**src/rtl/acc_bank.sv**
```systemverilog
// acc_bank: bank of DEPTH accumulators with LOAD/ADD/SUB/READ, valid/ready input and clear-all sweep.
// Optional macro ACC_SAT_EN: ADD/SUB clamp on carry/borrow instead of wrapping.
module acc_bank #(
  parameter int WIDTH = 32,
  parameter int DEPTH = 4,
  parameter int SEL_W = 2
) (
  input  logic             clk,
  input  logic             rst,
  input  logic             in_valid,
  output logic             in_ready,
  input  logic [1:0]       in_op,
  input  logic [SEL_W-1:0] in_sel,
  input  logic [WIDTH-1:0] in_data,
  input  logic             clr_all,
  output logic             out_valid,
  output logic [SEL_W-1:0] out_sel,
  output logic [WIDTH-1:0] out_data,
  output logic             out_ovf,
  output logic             busy
);

  localparam logic [1:0] OP_LOAD = 2'b00;
  localparam logic [1:0] OP_ADD  = 2'b01;
  localparam logic [1:0] OP_SUB  = 2'b10;
  localparam logic [1:0] OP_READ = 2'b11;
  localparam logic [SEL_W-1:0] LAST_IDX = SEL_W'(DEPTH - 1);

  typedef enum logic {IDLE, SWEEP} state_t;

  state_t           state_reg, state_next;
  logic [SEL_W-1:0] idx_reg;
  logic             accept;
  logic [DEPTH-1:0] hit;
  logic             sel_ok;
  logic [WIDTH-1:0] acc_val [DEPTH];
  logic [WIDTH-1:0] cur;
  logic [WIDTH:0]   sum;
  logic [WIDTH-1:0] diff;
  logic             borrow;
  logic [WIDTH-1:0] res_next;
  logic             ovf_next;
  logic             wr_en;

  // State register and sweep index
  always_ff @(posedge clk or negedge rst) begin
    if (!rst) begin
      state_reg <= IDLE;
      idx_reg   <= '0;
    end else begin
      state_reg <= state_next;
      if (state_reg == SWEEP) begin
        idx_reg <= (idx_reg == LAST_IDX) ? '0 : idx_reg + 1'b1;
      end
    end
  end

  always_comb begin
    state_next = state_reg;
    case (state_reg)
      IDLE:    if (clr_all) state_next = SWEEP;
      SWEEP:   if (idx_reg == LAST_IDX) state_next = IDLE;
      default: state_next = IDLE;
    endcase
  end

  always_comb begin
    in_ready = (state_reg == IDLE) && !clr_all;
    busy     = (state_reg == SWEEP);
  end

  assign accept = in_valid && in_ready;

  // One-hot decode of the select; out-of-range selects match nothing
  generate
    for (genvar gi = 0; gi < DEPTH; gi++) begin : g_hit
      assign hit[gi] = (in_sel == SEL_W'(gi));
    end
  endgenerate

  assign sel_ok = |hit;

  always_comb begin
    cur = '0;
    for (int i = 0; i < DEPTH; i++) begin
      if (hit[i]) cur = acc_val[i];
    end
  end

  assign sum    = {1'b0, cur} + {1'b0, in_data};
  assign diff   = cur - in_data;
  assign borrow = (in_data > cur);

  always_comb begin
    res_next = cur;
    ovf_next = 1'b0;
    case (in_op)
      OP_LOAD: res_next = in_data;
      OP_ADD: begin
        ovf_next = sum[WIDTH];
`ifdef ACC_SAT_EN
        res_next = sum[WIDTH] ? {WIDTH{1'b1}} : sum[WIDTH-1:0];
`else
        res_next = sum[WIDTH-1:0];
`endif
      end
      OP_SUB: begin
        ovf_next = borrow;
`ifdef ACC_SAT_EN
        res_next = borrow ? '0 : diff;
`else
        res_next = diff;
`endif
      end
      default: res_next = cur;
    endcase
    if (!sel_ok) begin
      res_next = '0;
      ovf_next = 1'b0;
    end
  end

  assign wr_en = accept && sel_ok && (in_op != OP_READ);

  // Sweep clear and a transaction write can never collide: writes need IDLE
  generate
    for (genvar gi = 0; gi < DEPTH; gi++) begin : g_acc
      logic [WIDTH-1:0] acc_reg;
      always_ff @(posedge clk or negedge rst) begin
        if (!rst) begin
          acc_reg <= '0;
        end else if (busy && (idx_reg == SEL_W'(gi))) begin
          acc_reg <= '0;
        end else if (wr_en && hit[gi]) begin
          acc_reg <= res_next;
        end
      end
      assign acc_val[gi] = acc_reg;
    end
  endgenerate

  always_ff @(posedge clk or negedge rst) begin
    if (!rst) begin
      out_valid <= 1'b0;
      out_sel   <= '0;
      out_data  <= '0;
      out_ovf   <= 1'b0;
    end else begin
      out_valid <= accept;
      if (accept) begin
        out_sel  <= in_sel;
        out_data <= res_next;
        out_ovf  <= ovf_next;
      end
    end
  end

endmodule
```
**config.mk**
```make
export PLATFORM = asap7
export DESIGN_NAME = acc_bank
export DESIGN_NICKNAME = d
export VERILOG_FILES = /design/src/rtl/acc_bank.sv
export SDC_FILE = /design/constraint.sdc
export NUM_CORES = 1
export LEC_CHECK = 0
export ABC_CLOCK_PERIOD_IN_PS = 1170
export BUFFER_PORTS_ARGS = -buffer_cell BUFx2_ASAP7_75t_R
export CAP_MARGIN = 20
export CORE_MARGIN = 1
export CORE_UTILIZATION = 57
export CORNER = BC
export DETAILED_ROUTE_END_ITERATION = 12
export GPL_ROUTABILITY_DRIVEN = 0
export HOLD_SLACK_MARGIN = 10.0
export PLACE_DENSITY = 0.77
export RECOVER_POWER = 25
export SETUP_SLACK_MARGIN = 30.0
export SLEW_MARGIN = 0
export SYNTH_ARGS = -nofsm -noshare
export SYNTH_HDL_FRONTEND = slang
export SYNTH_SLANG_ARGS = --single-unit
export TNS_END_PERCENT = 10
```
**constraint.sdc**
```tcl
# times in ps, capacitances in fF
create_clock -name clk -period 1170 [get_ports clk]
set_input_delay 58.5 -clock clk [delete_from_list [all_inputs] [get_ports clk]]
set_output_delay 58.5 -clock clk [all_outputs]
set_load 3 [all_outputs]
```
**asap7_excerpts/config.mk**
```make
# From asap7/config.mk (excerpt)
# A value set with ?= is a default, which the design's own settings replace.
export DONT_USE_CELLS          = *x1p*_ASAP7* *xp*_ASAP7*
export DONT_USE_CELLS          += SDF* ICG*
export PLACE_DENSITY ?= 0.60
export MIN_ROUTING_LAYER       ?= M2
export MIN_CLK_ROUTING_LAYER   ?= M4
export MAX_ROUTING_LAYER       ?= M7
```
**asap7_excerpts/tech.lef**
```lef
# From asap7/lef/asap7_tech_1x_201209.lef (excerpt)
LAYER M1
  TYPE ROUTING ;
  DIRECTION VERTICAL ;
  PITCH 0.036 ;
  WIDTH 0.018 ;
END M1
LAYER M2
  TYPE ROUTING ;
  DIRECTION HORIZONTAL ;
  WIDTH 0.018 ;
  PITCH 0.045 0.036 ;
END M2
LAYER M3
  TYPE ROUTING ;
  DIRECTION VERTICAL ;
  PITCH 0.036 ;
  WIDTH 0.018 ;
END M3
LAYER M4
  TYPE ROUTING ;
  DIRECTION HORIZONTAL ;
  PITCH 0.048 ;
  WIDTH 0.024 ;
END M4
LAYER M5
  TYPE ROUTING ;
  DIRECTION VERTICAL ;
  PITCH 0.048 ;
  WIDTH 0.024 ;
END M5
LAYER M6
  TYPE ROUTING ;
  DIRECTION HORIZONTAL ;
  PITCH 0.064 ;
  WIDTH 0.032 ;
END M6
LAYER M7
  TYPE ROUTING ;
  DIRECTION VERTICAL ;
  PITCH 0.064 ;
  WIDTH 0.032 ;
  TYPE ROUTING ;
  DIRECTION VERTICAL ;
END M7
# From asap7/lef/asap7sc7p5t_28_R_1x_220121a.lef (excerpt)
SITE asap7sc7p5t
  CLASS CORE ;
  SIZE 0.054 BY 0.270 ;
END asap7sc7p5t
```
**asap7_excerpts/setRC.tcl**
```tcl
# From asap7/setRC.tcl (excerpt)
# kohm/um and fF/um, for estimates until the routed wires are extracted.
set_layer_rc -layer M2 -resistance 4.62311E-02 -capacitance 1.84542E-01
set_layer_rc -layer M3 -resistance 3.63251E-02 -capacitance 1.53955E-01
set_layer_rc -layer M4 -resistance 2.03083E-02 -capacitance 1.89434E-01
set_layer_rc -layer M5 -resistance 1.93005E-02 -capacitance 1.71593E-01
set_layer_rc -layer M6 -resistance 1.18619E-02 -capacitance 1.76146E-01
set_layer_rc -layer M7 -resistance 1.25311E-02 -capacitance 1.47030E-01
set_wire_rc -signal -resistance 3.23151E-02 -capacitance 1.73323E-01
set_wire_rc -clock -resistance 5.13971E-02 -capacitance 1.44549E-01
```
**asap7_excerpts/cells.lib**
```liberty
/* Excerpt of the cell library that the flow read, with its values unchanged. It holds, for a
   selection of cell families, the type with the most instances after synthesis of the first run.
   Some cells of the worst setup path after synthesis of the first run are included. Some of that
   path's arcs have their delay table, with only the index points near the path's slews and loads.
   Where several tables fit an arc's edges, the slowest sets its delay; tables that set no delay on
   this path are left out. The other tables are samples, cut to their first index points. All files
   have the units and conditions of the first. Other cells, attributes and tables are omitted. */
/* asap7/lib/NLDM/asap7sc7p5t_AO_RVT_FF_nldm_211120.lib.gz */
library (asap7sc7p5t_AO_RVT_FF_nldm_211120) {
  delay_model : table_lookup;
  capacitive_load_unit (1,ff);
  leakage_power_unit : "1pW";
  time_unit : "1ps";
  voltage_unit : "1V";
  input_threshold_pct_fall : 50;
  input_threshold_pct_rise : 50;
  nom_temperature : 0;
  nom_voltage : 0.77;
  output_threshold_pct_fall : 50;
  output_threshold_pct_rise : 50;
  slew_lower_threshold_pct_fall : 10;
  slew_lower_threshold_pct_rise : 10;
  slew_upper_threshold_pct_fall : 90;
  slew_upper_threshold_pct_rise : 90;
  operating_conditions (PVT_0P77V_0C) {
    process : 1;
    temperature : 0;
    voltage : 0.77;
  }
  lu_table_template (delay_template_7x7_x1) {
    variable_1 : input_net_transition;
    variable_2 : total_output_net_capacitance;
  }
  cell (AO211x2_ASAP7_75t_R) {
    area : 0.23328;
    pin (Y) {
      direction : output;
      function : "(A1 * A2) + (B) + (C)";
      timing () {
        related_pin : "B";
        timing_sense : positive_unate;
        timing_type : combinational;
        when : "(A1 * !A2 * !C)";
        cell_rise (delay_template_7x7_x1) {
          index_1 ("5, 10");
          index_2 ("1.44, 2.88");
          values ( \
            "17.3594, 19.9126", \
            "18.7675, 21.3153" \
          );
        }
      }
    }
    pin (A1) {
      direction : input;
      capacitance : 0.99904;
    }
    pin (A2) {
      direction : input;
      capacitance : 0.946684;
    }
    pin (B) {
      direction : input;
      capacitance : 0.903784;
    }
    pin (C) {
      direction : input;
      capacitance : 0.944065;
    }
  }
}
/* asap7/lib/NLDM/asap7sc7p5t_INVBUF_RVT_FF_nldm_220122.lib.gz */
library (asap7sc7p5t_INVBUF_RVT_FF_nldm_211120) {
  lu_table_template (delay_template_7x7_x1) {
    variable_1 : input_net_transition;
    variable_2 : total_output_net_capacitance;
  }
  cell (BUFx12f_ASAP7_75t_R) {
    area : 0.26244;
    pin (Y) {
      direction : output;
      function : "A";
      timing () {
        related_pin : "A";
        timing_sense : positive_unate;
        timing_type : combinational;
        cell_rise (delay_template_7x7_x1) {
          index_1 ("5, 10, 20");
          index_2 ("11.52, 23.04");
          values ( \
            "13.6289, 16.8438", \
            "15.1454, 18.3575", \
            "17.655, 20.8807" \
          );
        }
      }
    }
    pin (A) {
      direction : input;
      capacitance : 2.60175;
    }
  }
  cell (INVx1_ASAP7_75t_R) {
    area : 0.04374;
    leakage_power () {
      value : 32.6162;
    }
    pin (Y) {
      direction : output;
      function : "!A";
    }
    pin (A) {
      direction : input;
      capacitance : 0.683716;
    }
  }
}
/* asap7/lib/NLDM/asap7sc7p5t_OA_RVT_FF_nldm_211120.lib.gz */
library (asap7sc7p5t_OA_RVT_FF_nldm_211120) {
  power_lut_template (power_template_7x7_x1) {
    variable_1 : input_transition_time;
    variable_2 : total_output_net_capacitance;
  }
  cell (OAI22x1_ASAP7_75t_R) {
    area : 0.1458;
    leakage_power () {
      value : 120.078;
    }
    pin (Y) {
      direction : output;
      function : "(!A1 * !A2) + (!B1 * !B2)";
      internal_power () {
        related_pin : "B2";
        when : "(!A1 * A2 * !B1)";
        rise_power (power_template_7x7_x1) {
          index_1 ("5, 10");
          index_2 ("0.72, 1.44, 2.88");
          values ( \
            "0.504092, 0.50543, 0.508642", \
            "0.495454, 0.495867, 0.501509" \
          );
        }
      }
    }
    pin (A1) {
      direction : input;
      capacitance : 1.19764;
    }
    pin (A2) {
      direction : input;
      capacitance : 1.33519;
    }
    pin (B1) {
      direction : input;
      capacitance : 1.10439;
    }
    pin (B2) {
      direction : input;
      capacitance : 1.24926;
    }
  }
}
/* asap7/lib/NLDM/asap7sc7p5t_SIMPLE_RVT_FF_nldm_211120.lib.gz */
library (asap7sc7p5t_SIMPLE_RVT_FF_nldm_250407) {
  lu_table_template (delay_template_7x7) {
    variable_1 : input_net_transition;
    variable_2 : total_output_net_capacitance;
  }
  cell (AND2x4_ASAP7_75t_R) {
    area : 0.1458;
    pin (Y) {
      direction : output;
      function : "(A * B)";
      timing () {
        related_pin : "B";
        timing_sense : positive_unate;
        timing_type : combinational;
        cell_rise (delay_template_7x7) {
          index_1 ("10, 20");
          index_2 ("2.88, 5.76, 11.52");
          values ( \
            "15.5063, 17.9984, 22.314", \
            "18.0845, 20.5913, 24.9055" \
          );
        }
      }
    }
    pin (A) {
      direction : input;
      capacitance : 1.12829;
    }
    pin (B) {
      direction : input;
      capacitance : 1.0873;
    }
  }
  cell (FAx1_ASAP7_75t_R) {
    area : 0.20412;
    pin (CON) {
      direction : output;
      function : "(!A * !B) + (!A * !CI) + (!B * !CI)";
      timing () {
        related_pin : "CI";
        timing_sense : negative_unate;
        timing_type : combinational;
        when : "(A * !B)";
        cell_fall (delay_template_7x7) {
          index_1 ("10, 20");
          index_2 ("2.88, 5.76, 11.52");
          values ( \
            "21.48, 33.2613, 56.6808", \
            "24.4997, 36.3204, 59.7828" \
          );
        }
      }
    }
    pin (SN) {
      direction : output;
      function : "(A * B * !CI) + (A * !B * CI) + (!A * B * CI) + (!A * !B * !CI)";
    }
    pin (A) {
      direction : input;
      capacitance : 2.04328;
    }
    pin (B) {
      direction : input;
      capacitance : 2.24198;
    }
    pin (CI) {
      direction : input;
      capacitance : 1.65129;
    }
  }
  cell (NAND2x1_ASAP7_75t_R) {
    area : 0.08748;
    cell_leakage_power : 73.0228;
    leakage_power () {
      value : 73.0228;
    }
    pin (Y) {
      direction : output;
      function : "(!A) + (!B)";
    }
    pin (A) {
      direction : input;
      capacitance : 1.07898;
    }
    pin (B) {
      direction : input;
      capacitance : 1.08055;
    }
  }
  cell (OR4x2_ASAP7_75t_R) {
    area : 0.11664;
    pin (Y) {
      direction : output;
      function : "(A) + (B) + (C) + (D)";
      timing () {
        related_pin : "D";
        timing_sense : positive_unate;
        timing_type : combinational;
        cell_fall (delay_template_7x7) {
          index_1 ("5, 10, 20");
          index_2 ("2.88, 5.76, 11.52");
          values ( \
            "34.883, 40.1276, 48.715", \
            "35.6892, 40.9294, 49.5161", \
            "37.1541, 42.398, 50.9912" \
          );
        }
      }
    }
    pin (A) {
      direction : input;
      capacitance : 0.656953;
    }
    pin (B) {
      direction : input;
      capacitance : 0.61397;
    }
    pin (C) {
      direction : input;
      capacitance : 0.611683;
    }
    pin (D) {
      direction : input;
      capacitance : 0.629715;
    }
  }
  cell (XOR2x2_ASAP7_75t_R) {
    area : 0.16038;
    pin (Y) {
      direction : output;
      function : "(A * !B) + (!A * B)";
      timing () {
        related_pin : "B";
        timing_sense : non_unate;
        timing_type : combinational;
        cell_rise (delay_template_7x7) {
          index_1 ("10, 20");
          index_2 ("1.44, 2.88, 5.76");
          values ( \
            "25.3921, 28.0178, 32.4869", \
            "28.3523, 30.9757, 35.4471" \
          );
        }
      }
    }
    pin (A) {
      direction : input;
      capacitance : 0.995826;
    }
    pin (B) {
      direction : input;
      capacitance : 1.08174;
    }
  }
}
/* asap7/lib/NLDM/asap7sc7p5t_SEQ_RVT_FF_nldm_220123.lib */
library (asap7sc7p5t_SEQ_RVT_FF_nldm_220123) {
  power_lut_template (passive_power_template_7x1) {
    variable_1 : input_transition_time;
  }
  cell (DFFASRHQNx1_ASAP7_75t_R) {
    area : 0.37908;
    leakage_power () {
      value : 190.671;
    }
    pin (QN) {
      direction : output;
      function : "IQN";
    }
    pin (CLK) {
      direction : input;
      capacitance : 0.503152;
      internal_power () {
        when : "(!D * !RESETN * !SETN * !QN)";
        rise_power (passive_power_template_7x1) {
          index_1 ("5, 10");
          values ( \
            "0.3345, 0.32966" \
          );
        }
      }
    }
    pin (D) {
      direction : input;
      capacitance : 0.623429;
    }
    pin (RESETN) {
      direction : input;
      capacitance : 0.802909;
    }
    pin (SETN) {
      direction : input;
      capacitance : 1.16446;
    }
    ff (IQN,IQNN) {
      clear : "!SETN";
      clocked_on : "CLK";
      next_state : "!D";
      preset : "!RESETN";
    }
  }
}
```
=== The excerpt's cells in the synthesized netlist of the first run ===
{| class="wikitable"
|+ Cells by type
! library cell !! count !! area (µm²)
|-
| DFFASRHQNx1 || 167 || 63.306
|-
| INVx1 || 141 || 6.167
|-
| OAI22x1 || 121 || 17.642
|-
| NAND2x1 || 95 || 8.311
|-
| AO211x2 || 11 || 2.566
|-
| XOR2x2 || 7 || 1.123
|-
| BUFx12f || 2 || 0.525
|-
| FAx1 || 2 || 0.408
|-
| AND2x4 || 2 || 0.292
|-
| OR4x2 || 1 || 0.117
|-
| types not in the excerpt (41) || 935 || 104.028
|-
| all cells || 1,484 || 204.484
|}

=== Worst setup path after synthesis of the first run, arc by arc ===
OpenSTA, ideal clock, no wires.

* Path type: input port to flip-flop
* Arrival at the input port: 58.5 ps

{| class="wikitable"
|+ Arc by arc
! library cell !! pins !! edges !! slew at the input (ps) !! output load (fF) !! cell delay (ps)
|-
| BUFx12f || A->Y || rise->rise || 0.0 || 12.82 || 12.5
|-
| BUFx4f || A->Y || rise->rise || 11.1 || 10.41 || 19.8
|-
| AND2x4 || B->Y || rise->rise || 18.6 || 2.13 || 17.1
|-
| AO211x2 || B->Y || rise->rise || 7.5 || 2.17 || 19.4
|-
| AND3x1 || C->Y || rise->rise || 12.0 || 1.65 || 21.3
|-
| FAx1 || CI->CON || rise->fall || 14.5 || 4.78 || 30.6
|-
| AND2x2 || B->Y || fall->fall || 53.0 || 0.57 || 24.3
|-
| AO221x1 || B1->Y || fall->fall || 6.8 || 0.51 || 18.7
|-
| AO32x1 || A3->Y || fall->fall || 8.3 || 1.69 || 25.8
|-
| AO21x2 || A1->Y || fall->fall || 13.3 || 4.19 || 24.3
|-
| AND5x1 || D->Y || fall->fall || 14.8 || 1.28 || 21.1
|-
| OR4x2 || D->Y || fall->fall || 9.6 || 3.49 || 36.7
|-
| AO21x1 || A1->Y || fall->fall || 17.5 || 2.41 || 22.7
|-
| XOR2x2 || B->Y || fall->rise || 15.2 || 0.98 || 26.1
|-
| AOI211x1 || A2->Y || rise->fall || 8.2 || 5.69 || 32.8
|-
| OAI22x1 || B1->Y || fall->rise || 61.1 || 0.62 || 17.3
|}

* Data arrival time: 428.7 ps
* Data required time: 1,153.9 ps
* Setup slack: 725.2 ps

==> results of run 1 <==
[layout make-up]
| cell class | instances | area share (%) |
|---|---|---|
| multi-input combinational | 1067 | 57.6 |
| sequential | 167 | 28.9 |
| tie | 167 | 3.33 |
| timing repair buffer | 87 | 2.95 |
| inverter | 143 | 2.87 |
| clock buffer | 25 | 2.19 |
| tap | 138 | 1.84 |
| clock inverter | 7 | 0.386 |
[placed cells by master, fill, tap and decap left out, drive strengths merged, types with 51 or more instances in the layout]
cell type	n
DFFASRHQN	167
TIEHI	167
INV	149
OAI22	121
BUF	112
NAND2	98
AO21	88
AND2	81
OA211	75
OA21	67
XNOR2	60
MAJ	51
[stage by stage]
step	utilization, %	instances
detailed placement	60.7	1768
global route	62.3	1801
floorplan	-	1650
finish	62.3	1801
global placement	60.7	1768
CTS	62.3	1801
[critical path, cell delays in order]
cell                  delay (ps)
BUFx3_ASAP7_75t_R             57
BUFx3_ASAP7_75t_R             77
AND2x2_ASAP7_75t_R            33
AO211x2_ASAP7_75t_R           22
AND3x1_ASAP7_75t_R            22
FAx1_ASAP7_75t_R              35
AND2x2_ASAP7_75t_R            26
AO221x1_ASAP7_75t_R           20
AO32x1_ASAP7_75t_R            27
AO21x2_ASAP7_75t_R            26
AND5x1_ASAP7_75t_R            23
OR4x2_ASAP7_75t_R             39
AO21x1_ASAP7_75t_R            25
XOR2x2_ASAP7_75t_R            27
AOI211x1_ASAP7_75t_R          36
OAI22x1_ASAP7_75t_R           20
[kinds of logic after synthesis]
| kind of cell | after synthesis |
|---|---|
| AOI/OAI and AO/OA | 533 |
| and+or+nand+nor | 414 |
| adders and majority gates | 53 |
| xor gates and xnor gates | 67 |
| buffers and inverters | 249 |
| DFF | 167 |
| other | 1 |
[report_power, final]
group / total (mW) / switching (mW) / internal, mW
logic: 0.483 / 0.288 / 0.194
registers: 0.257 / 0.0305 / 0.227
clock network: 0.201 / 0.0833 / 0.117
total: 0.941 / 0.402 / 0.539
[layer usage]
metal	wire, um	up-vias	track usage (%)
M3	2420	1362	26.8
M6	0	0	0
M2	1770	8915	34.1
M7	0	-	0
M5	109	0	2.62
M4	825	111	5.06
M1	-	5552	-
[worst paths after layout]
| path | endpoint | start |
|---|---|---|
| max | g_acc[1].acc_reg[30] | in_sel[1] |
| min | busy | clr_all |
| max reg2reg | g_acc[1].acc_reg[30] | g_acc[3].acc_reg[0] |
| min reg2reg | g_acc[2].acc_reg[27] | g_acc[2].acc_reg[27] |
| max in group asynchronous | g_acc[1].acc_reg[3] | rst |
| min in group asynchronous | out_data[9] | rst |
==> impl_metrics.json, run 1 <==
{
  "required_ps": 1215,
  "routed-via-count": 15900,
  "number_of_iterations_in_the_first_detailed_routing_pass": 4,
  "horizontal_die_dimension_um": 20.9,
  "worst_ir_drop_vdd_v": 0.00241,
  "timing.setup.critical_path_class": "input port to register",
  "fp.dieH_um": 20.9,
  "highest_clock_rate_ghz": 1.76,
  "rrSetupSlack_ps": 735,
  "synth_compound_gate_area_share_pct": 34.1,
  "largest_register_ffs": 128,
  "clock_latency_ps": 65,
  "crit_arrival_ps": 612,
  "finalHoldViolCount": 0,
  "max-cap-violations": 1,
  "post_synth_most_frequent_cells": "167 x DFFASRHQNx1_ASAP7_75t_R, 141 x INVx1_ASAP7_75t_R, 121 x OAI22x1_ASAP7_75t_R",
  "place_hpwl_mm": 3.79,
  "start_util_pct": 58.1,
  "synth_async_sr_flop_share_pct": 100,
  "fin_total_pwr_mw": 0.941,
  "detail_route.drc_violations": 0,
  "power-per-cell-area_nw_per_um2": 4290,
  "drt_iter0_drc": 432,
  "core.rowCount": 69,
  "tns_ps": 0,
  "timing.hold.worst_path_depth": 4,
  "critical_path_startpoint_category": "input port",
  "maximum_number_of_pins_on_one_net_before_global_route_repair": 131,
  "ff_latch_count_synth": 167,
  "antennaDiodeCount": 0,
  "multiInputGateArea_um2": 126,
  "net_total_in_the_final_layout": 1692,
  "first_global_vias": 13900,
  "critical_path_peak_fanout": 66,
  "postLayoutSetupSlackWorst_ps": 603,
  "post_synth_fa_ha_maj_area_fraction_pct": 3.47,
  "cts_resizes": 0,
  "worst_pin_slew_ps": 564,
  "fin_skew_ps": 6.71,
  "number_of_distinct_library_cell_variants_in_the_gate_level_netlist_after_synthesis": 51,
  "slew_headroom_pct": -76.3,
  "clk_pin_slew_worst_paths_ps": 13,
  "total_leakage_power_nw": 118,
  "grt_overflow_total": 0,
  "areaGrowthSynthToFinish_pct": 7.24,
  "ant_nets": 0,
  "viasPerCell": 8.85,
  "cts_tree": "done",
  "ff_latch_area_um2": 63.3,
  "report.final.slew_viol_count": 131,
  "drive_above_1_share_pct": 34.0,
  "seq_area_frac_synth_pct": 31.0,
  "cts-hold-fix-buffers": 1,
  "post_synth_inst_count": 1484,
  "final_design_area_no_fill_um2": 219,
  "tritoncts.num_buffers": 17,
  "synth.yosys.warnings": 1,
  "htreeDepth": 4,
  "synth_top_cells_by_area": "DFFASRHQNx1_ASAP7_75t_R 31%, OAI22x1_ASAP7_75t_R 8.6%, XNOR2x2_ASAP7_75t_R 4.7%",
  "die_area_um2": 438,
  "clock_sinks": 167,
  "ctsLongestPathBuffers": 2,
  "io_buffer_count": 77,
  "post_synth_instance_area_um2": 204,
  "floorplan.core_area_um2": 352,
  "post_synth_and_or_nand_nor_area_fraction_pct": 18.9,
  "hold_class": "input port to register",
  "hold_slack_ps": 19.4,
  "nature_of_the_critical_path_endpoint": "register",
  "cts_setup_buffers": 0,
  "timing.final.crit_share_pct": 48.5,
  "clock_root_buffer_master": "BUFx4_ASAP7_75t_R",
  "synth_comb_area_leader": "compound AO/OA/AOI/OAI gates",
  "failed_checks": "max-capacitance violations, max-slew violations",
  "final.fill_count": 1816,
  "detailedPlace.worstSlack_ps": 557,
  "postRouteWirelength_mm": 5.12,
  "synth_xor_xnor_area_share_pct": 5.25,
  "tmin_final_ps": 567,
  "outcome": "finished with violations",
  "rsz0062_at_grt": "false",
  "routedWlPerCell_um": 2.84,
  "placed_cell_area_um2": 214,
  "grtUsageTotal_pct": 14.0,
  "synth.avg_cell_area_um2": 0.138,
  "synth.top_cell.area_share_pct": 31.0,
  "grt_pass1_wl_mm": 7.68,
  "i_o_pin_cnt": 78,
  "yosysTopAreaCell": "DFFASRHQNx1_ASAP7_75t_R",
  "synthFlopType": "DFFASRHQNx1_ASAP7_75t_R",
  "reg2reg_depth": 14,
  "number_of_setup_violations_in_the_final_report": 0,
  "top_count_cell_post_synth": "DFFASRHQNx1_ASAP7_75t_R"
}
Note: power is estimated with default switching activity, not from simulation.
==> run 2: changes to the inputs <==
ABC_AREA = 1   (was unset)
ABC_CLOCK_PERIOD_IN_PS = 530   (was 1170)
clock period = 530 ps   (was 1170 ps; I/O delays follow)
==> run 2 against run 1 <==
The flow now finishes without violations. Global-route usage up 1.7 points. Utilization up 0.45 points. Sequential power up 110%. Final cell count up 35%. Routed wire length up 29%. Via count up 20%. Clock power up 110%. Synthesized area up 18%. Clock-buffer cell count down 6. Register-to-register slack worse by 610 ps. Sequential share of layout area down 4.6 points.
==> impl_metrics.json, run 2 <==
{
  "outcome": "complete, no violations",
  "areaGrowthSynthToFinish_pct": 7.82,
  "timing.final.crit_share_pct": 77.6,
  "critical_path_startpoint_category": "input port",
  "worstReg2RegEnd": "g_acc[0].acc_reg[21]",
  "floorplan.core_area_um2": 416,
  "routed-via-count": 19100,
  "finalHoldViolCount": 0,
  "worst_ir_drop_vdd_v": 0.00419,
  "htreeDepth": 4,
  "viasPerCell": 7.89,
  "drt_iter0_drc": 341,
  "max-cap-violations": 0,
  "horizontal_die_dimension_um": 22.6,
  "timing.hold.worst_path_depth": 5,
  "cts_setup_buffers": 0,
  "global_route.peak_usage_layer": "M2",
  "slew_headroom_pct": 4.70,
  "crit_path_start": "in_sel[1]",
  "synth_async_sr_flop_share_pct": 100,
  "routedWlPerCell_um": 2.72,
  "post_synth_inst_count": 2035,
  "p_int_mw": 1.08,
  "first_global_vias": 17000,
  "tritoncts.num_buffers": 17,
  "worst_pin_slew_ps": 305,
  "p_comb_share_pct": 55.8,
  "io_buffer_count": 77,
  "grt.m4_usage_pct": 4.17,
  "ctsLongestPathBuffers": 2,
  "number_of_distinct_library_cell_variants_in_the_gate_level_netlist_after_synthesis": 42,
  "switching_share_pct": 50.7,
  "rrSetupSlack_ps": 124,
  "start_util_pct": 58.2,
  "post_synth_fa_ha_maj_area_fraction_pct": 0.549,
  "tns_ps": 0,
  "ant_nets": 0,
  "rsz0062_at_grt": "false",
  "share_seq_of_total_power_pct": 25.1,
  "clk_pin_slew_worst_paths_ps": 14,
  "fin_util_pct": 62.7,
  "report.final.slew_viol_count": 0,
  "fin_skew_ps": 9.23,
  "post_synth_most_frequent_cells": "359 x OAI21x1_ASAP7_75t_R, 327 x NAND2x1_ASAP7_75t_R, 318 x INVx1_ASAP7_75t_R",
  "antennaDiodeCount": 0,
  "layout.cells.most_common": "OAI21x1_ASAP7_75t_R",
  "i_o_pin_cnt": 78,
  "crit_arrival_ps": 461,
  "cts_tree": "done",
  "post_synth_instance_area_um2": 242,
  "number_of_iterations_in_the_first_detailed_routing_pass": 4,
  "clock_sinks": 167,
  "sw_pwr_mw": 1.11,
  "postRouteWirelength_mm": 6.60,
  "mostFrequentLayoutCells": "359 x OAI21x1_ASAP7_75t_R, 327 x NAND2x1_ASAP7_75t_R, 318 x INVx1_ASAP7_75t_R",
  "hold_class": "input port to register",
  "fin_total_pwr_mw": 2.20,
  "die_area_um2": 510,
  "critPathCapture": "out_data[31]",
  "grtUsageTotal_pct": 15.6,
  "core.rowCount": 75,
  "tmin_final_ps": 411,
  "required_ps": 579,
  "reg2reg_depth": 9,
  "largest_register_ffs": 128,
  "maximum_number_of_pins_on_one_net_before_global_route_repair": 88,
  "seq_area_frac_synth_pct": 26.2,
  "clock_latency_ps": 69,
  "highest_clock_rate_ghz": 2.43,
  "power-per-cell-area_nw_per_um2": 8440,
  "critical_path_peak_fanout": 18,
  "yosysTopAreaCell": "DFFASRHQNx1_ASAP7_75t_R",
  "drive_above_1_share_pct": 15.8,
  "ff_latch_count_synth": 167,
  "hold_slack_ps": 13.9,
  "total_leakage_power_nw": 139,
  "cts_resizes": 0,
  "synthFlopType": "DFFASRHQNx1_ASAP7_75t_R",
  "grt_use_m3_pct": 31.6,
  "synth_comb_area_leader": "compound AO/OA/AOI/OAI gates",
  "top_count_cell_post_synth": "OAI21x1_ASAP7_75t_R",
  "grt_pass1_wl_mm": 9.78,
  "synth.yosys.warnings": 1,
  "post_synth_and_or_nand_nor_area_fraction_pct": 27.7,
  "synth.top_cell.area_share_pct": 26.2,
  "cts-hold-fix-buffers": 21,
  "power.clock.fraction_pct": 19.1,
  "grt.m2_usage_pct": 37.6,
  "nature_of_the_critical_path_endpoint": "register",
  "crit-reg2reg-launch": "busy",
  "clock_root_buffer_master": "BUFx4_ASAP7_75t_R",
  "timing.setup.critical_path_class": "input port to register",
  "place_hpwl_mm": 5.20,
  "net_total_in_the_final_layout": 2302,
  "synth_compound_gate_area_share_pct": 32.7,
  "synth_top_cells_by_area": "DFFASRHQNx1_ASAP7_75t_R 26%, OAI21x1_ASAP7_75t_R 17%, NAND2x1_ASAP7_75t_R 12%",
  "detail_route.drc_violations": 0,
  "grt_overflow_total": 0,
  "synth_xor_xnor_area_share_pct": 3.85,
  "synth.avg_cell_area_um2": 0.119,
  "fp.dieH_um": 22.6,
  "number_of_setup_violations_in_the_final_report": 0
}
## run 2: cell count changes after synthesis, moves of 34 or more
cell	before	now
INVx1_ASAP7_75t_R	141	318
NAND2x1_ASAP7_75t_R	95	327
OR3x1_ASAP7_75t_R	36	2
OAI22x1_ASAP7_75t_R	121	31
XNOR2x2_ASAP7_75t_R	60	1
OAI21x1_ASAP7_75t_R	22	359
NOR2x1_ASAP7_75t_R	44	222
AOI21x1_ASAP7_75t_R	38	157
XOR2x2_ASAP7_75t_R	7	56
OA21x2_ASAP7_75t_R	67	15
BUFx2_ASAP7_75t_R	89	47
OA211x2_ASAP7_75t_R	75	0
MAJx2_ASAP7_75t_R	51	7
AND4x1_ASAP7_75t_R	40	1
## run 2: cell type report
cell class	instances	area (um2)
Sequential cell	167	63.3
Inverter	327	14.6
Fill cell	2318	155
Timing Repair Buffer	117	8.78
Clock inverter	13	1.92
Clock buffer	19	3.67
Tie cell	167	7.30
Tap cell	150	4.37
Multi-Input combinational cell	1463	157
## run 2: cells by family (layout without fill, tap and decap cells)
kind of cell	after synthesis	in the layout
AND/OR/NAND/NOR	721	721
AO/OA/AOI/OAI	675	675
adder cells (fa/ha/maj)	9	9
flip-flops	167	167
other	1	167
XOR/XNOR	58	58
buffers and inverters	404	476
## run 2: per-stage QoR
stage	std cells	area, um2	setup slack (ps)
finish	2423	261	119
global route	2423	261	114
CTS	2423	261	133
detailed placement	2370	254	77.0
global placement	2369	254	82.7
floorplan	2201	249	171
## run 2: worst max-delay path, cell delays in order
cell	delay (ps)
BUFx2_ASAP7_75t_R	36
INVx4_ASAP7_75t_R	26
NAND2x2_ASAP7_75t_R	48
BUFx3_ASAP7_75t_R	34
OAI21x1_ASAP7_75t_R	12
OAI21x1_ASAP7_75t_R	20
XOR2x2_ASAP7_75t_R	40
INVx1_ASAP7_75t_R	28
NOR2x1_ASAP7_75t_R	18
NAND2x1_ASAP7_75t_R	16
NOR2x1_ASAP7_75t_R	13
INVx1_ASAP7_75t_R	11
OAI21x1_ASAP7_75t_R	12
OAI21x1_ASAP7_75t_R	14
NAND2x1_ASAP7_75t_R	9
OAI21x1_ASAP7_75t_R	27
OAI21x1_ASAP7_75t_R	13
NAND2x1_ASAP7_75t_R	10
BUFx2_ASAP7_75t_R	14
## run 2: worst min path at each step
stage                               startpoint              endpoint  slack [ps]
final                                 in_valid          out_data[24]          14
after global routing                  in_valid          out_data[24]          11
after CTS                          in_data[22]  g_acc[2].acc_reg[22]          12
after detailed placement                   rst          out_data[28]          36
after global placement    g_acc[1].acc_reg[16]  g_acc[1].acc_reg[16]          38
after floorplan                            rst                  busy          10
## run 2: power groups by stage
stage / combinational (mW) / clock, mW / sequential, mW
after floorplan: 1.01 / 0 / 0.544
after global placement: 1.20 / 0 / 0.557
after detailed placement: 1.21 / 0 / 0.556
after CTS: 1.22 / 0.421 / 0.550
after global routing: 1.27 / 0.436 / 0.555
final: 1.23 / 0.421 / 0.551
## run 2: per-layer routing
metal / wire length [um] / part of all wire (%) / vias to the layer above
M3: 3230 / 49 / 1572
M1: - / - / 6835
M7: 0 / 0 / -
M4: 1000 / 15 / 135
M2: 2210 / 34 / 10600
M6: 0 / 0 / 0
M5: 154 / 2.3 / 0
==> run 3: changes to the inputs <==
ABC_CLOCK_PERIOD_IN_PS = 390   (was 530)
clock period = 390 ps   (was 530 ps; I/O delays follow)
==> run 3 against run 2 <==
Combinational power up 38%. Routed wire length down 1.6%. Utilization up 1.0 points. Sequential share of layout area down 0.39 points. Clock-buffer cell count up 1. Final cell count up 2.2%. Via count up 0.85%. Clock power up 37%. Design area up 1.7%. Die area unchanged. Register-to-register slack worse by 86 ps. Non-clock buffer count up 53. Largest power group unchanged. Highest routed layer unchanged.
==> impl_metrics.json, run 3 (same netlist as run 2, synthesis figures left out) <==
{
  "detail_route.drc_violations": 0,
  "critical_path_startpoint_category": "register",
  "routed-via-count": 19300,
  "timing.hold.worst_path_depth": 6,
  "hold_slack_ps": 11.1,
  "layout.cells.most_common": "OAI21x1_ASAP7_75t_R",
  "required_ps": 439,
  "critical-path-max-stage-delay_ps": 47,
  "io_buffer_count": 77,
  "areaGrowthSynthToFinish_pct": 9.60,
  "horizontal_die_dimension_um": 22.6,
  "crit_chain": "NOR3x1, NOR2x1, NAND2x1, INVx1, FAx1, AOI21x1, OAI21x1, NAND2x1, NAND2x1, NAND2x1, NAND2x1, AOI21x1, AND2x2, NOR2x2, OAI21x1, NAND2x1",
  "clock_root_buffer_master": "BUFx4_ASAP7_75t_R",
  "dpl.cell_count": 2411,
  "drive_above_1_share_pct": 17.8,
  "cts_tree": "done",
  "antennaDiodeCount": 0,
  "largest_register_ffs": 128,
  "place_hpwl_mm": 5.15,
  "worst_pin_slew_ps": 261,
  "path_common_cell": "NAND2x1_ASAP7_75t_R",
  "finalHoldViolCount": 0,
  "viasPerCell": 7.79,
  "slew_headroom_pct": 18.5,
  "clock_latency_ps": 67,
  "critical_path_peak_fanout": 5,
  "i_o_pin_cnt": 78,
  "mostFrequentLayoutCells": "359 x OAI21x1_ASAP7_75t_R, 327 x NAND2x1_ASAP7_75t_R, 316 x INVx1_ASAP7_75t_R",
  "die_area_um2": 510,
  "reg2reg_depth": 16,
  "timing.setup.critical_path_class": "register to register",
  "timing.final.crit_share_pct": 90.4,
  "first_global_vias": 17100,
  "power-per-cell-area_nw_per_um2": 11400,
  "finalNonFillerCells": 2476,
  "postLayoutSetupSlackWorst_ps": 37.6,
  "htreeDepth": 4,
  "tritoncts.num_buffers": 17,
  "max_stage_delay_cell_worst_path": "DFFASRHQNx1_ASAP7_75t_R",
  "number_of_iterations_in_the_first_detailed_routing_pass": 4,
  "highest_clock_rate_ghz": 2.84,
  "clk_pin_slew_worst_paths_ps": 14,
  "crit_arrival_ps": 401,
  "postRouteWirelength_mm": 6.49,
  "ant_nets": 0,
  "tmin_final_ps": 352,
  "critical_path.n_buffers_inverters": 1,
  "total_leakage_power_nw": 144,
  "routedWlPerCell_um": 2.62,
  "floorplan.core_area_um2": 416,
  "clock_sinks": 167,
  "number_of_setup_violations_in_the_final_report": 0,
  "nature_of_the_critical_path_endpoint": "register",
  "report.final.slew_viol_count": 0,
  "worst_ir_drop_vdd_v": 0.00522,
  "maximum_number_of_pins_on_one_net_before_global_route_repair": 75,
  "crit_family": "simple AND/OR/NAND/NOR gates",
  "core.rowCount": 75,
  "start_util_pct": 58.2,
  "detailedPlace.worstSlack_ps": 0.367,
  "worstSetupPathDepth": 16,
  "fin_skew_ps": 5.76,
  "hold_class": "input port to register",
  "drt_iter0_drc": 368,
  "tns_ps": 0,
  "max-cap-violations": 0,
  "rsz0062_at_grt": "true",
  "grt_overflow_total": 0,
  "grt_pass1_wl_mm": 9.66,
  "fp.dieH_um": 22.6,
  "ctsLongestPathBuffers": 2,
  "grtUsageTotal_pct": 15.4,
  "fin_total_pwr_mw": 3.02,
  "net_total_in_the_final_layout": 2355,
  "outcome": "complete, no violations"
}
[run 3: changes by cell type in the layout (fill, tap and decap cells not counted), moves of 3 or more]
cell                      before  now
BUFx6f_ASAP7_75t_R             0    6
CKINVDCx5p33_ASAP7_75t_R       3    0
BUFx3_ASAP7_75t_R             17   52
BUFx2_ASAP7_75t_R            101  112
[run 3: area by class of cell]
cell class | count | area, um2
Tap cell | 150 | 4.37
Multi-Input combinational cell | 1463 | 157
Fill cell | 2369 | 151
Inverter | 327 | 14.6
Clock inverter | 12 | 1.11
Clock buffer | 20 | 3.95
Timing Repair Buffer | 170 | 13.6
Sequential cell | 167 | 63.3
Tie cell | 167 | 7.30
[run 3: path summary, 6_finish.rpt]
path	from	to	slack [ps]
max in group asynchronous	rst	g_acc[0].acc_reg[20]	255
worst min register to register	g_acc[3].acc_reg[12]	g_acc[3].acc_reg[12]	38
worst min-delay path	in_data[30]	g_acc[1].acc_reg[30]	11
worst max register to register	g_acc[0].acc_reg[1]	out_data[22]	38
min in group asynchronous	rst	out_data[23]	42
worst max-delay path	g_acc[0].acc_reg[1]	out_data[22]	38
[run 3: per-stage QoR]
step                      area, um2  util, %
after CTS                       265     63.8
after detailed placement        258     62.0
final                           265     63.8
after global placement          258     62.0
after global routing            265     63.8
after floorplan                 249        -
[run 3: where the power goes]
part,switching (mW),internal (mW),total (mW)
logic,1.14,0.559,1.70
clock network,0.274,0.303,0.577
registers,0.0920,0.652,0.744
[run 3: layer usage]
metal | track usage [%] | part of all wire (%) | wire length, um
M2 | 36.6 | 33 | 2170
M3 | 31.5 | 49 | 3200
M4 | 3.85 | 15 | 956
M5 | 2.97 | 2.5 | 161
M6 | 0 | 0 | 0
M7 | 0 | 0 | 0
[run 3: worst reg2reg max path, stage by stage (launching register included)]
cell                     delay (ps)
DFFASRHQNx1_ASAP7_75t_R          47
NOR3x1_ASAP7_75t_R               12
NOR2x1_ASAP7_75t_R               19
NAND2x1_ASAP7_75t_R              27
INVx1_ASAP7_75t_R                16
FAx1_ASAP7_75t_R                 28
AOI21x1_ASAP7_75t_R              14
OAI21x1_ASAP7_75t_R              22
NAND2x1_ASAP7_75t_R              16
NAND2x1_ASAP7_75t_R              20
NAND2x1_ASAP7_75t_R              17
NAND2x1_ASAP7_75t_R              23
AOI21x1_ASAP7_75t_R              15
AND2x2_ASAP7_75t_R               22
NOR2x2_ASAP7_75t_R               16
OAI21x1_ASAP7_75t_R              14
NAND2x1_ASAP7_75t_R              11
[run 3: repair_timing]
action / CTS / global route
setup buffers: 0 / 0
endpoints found under the setup margin: 8 / 6
hold endpoints to repair: 139 / 5
hold buffers: 31 / 2
resized for setup: 1 / 1
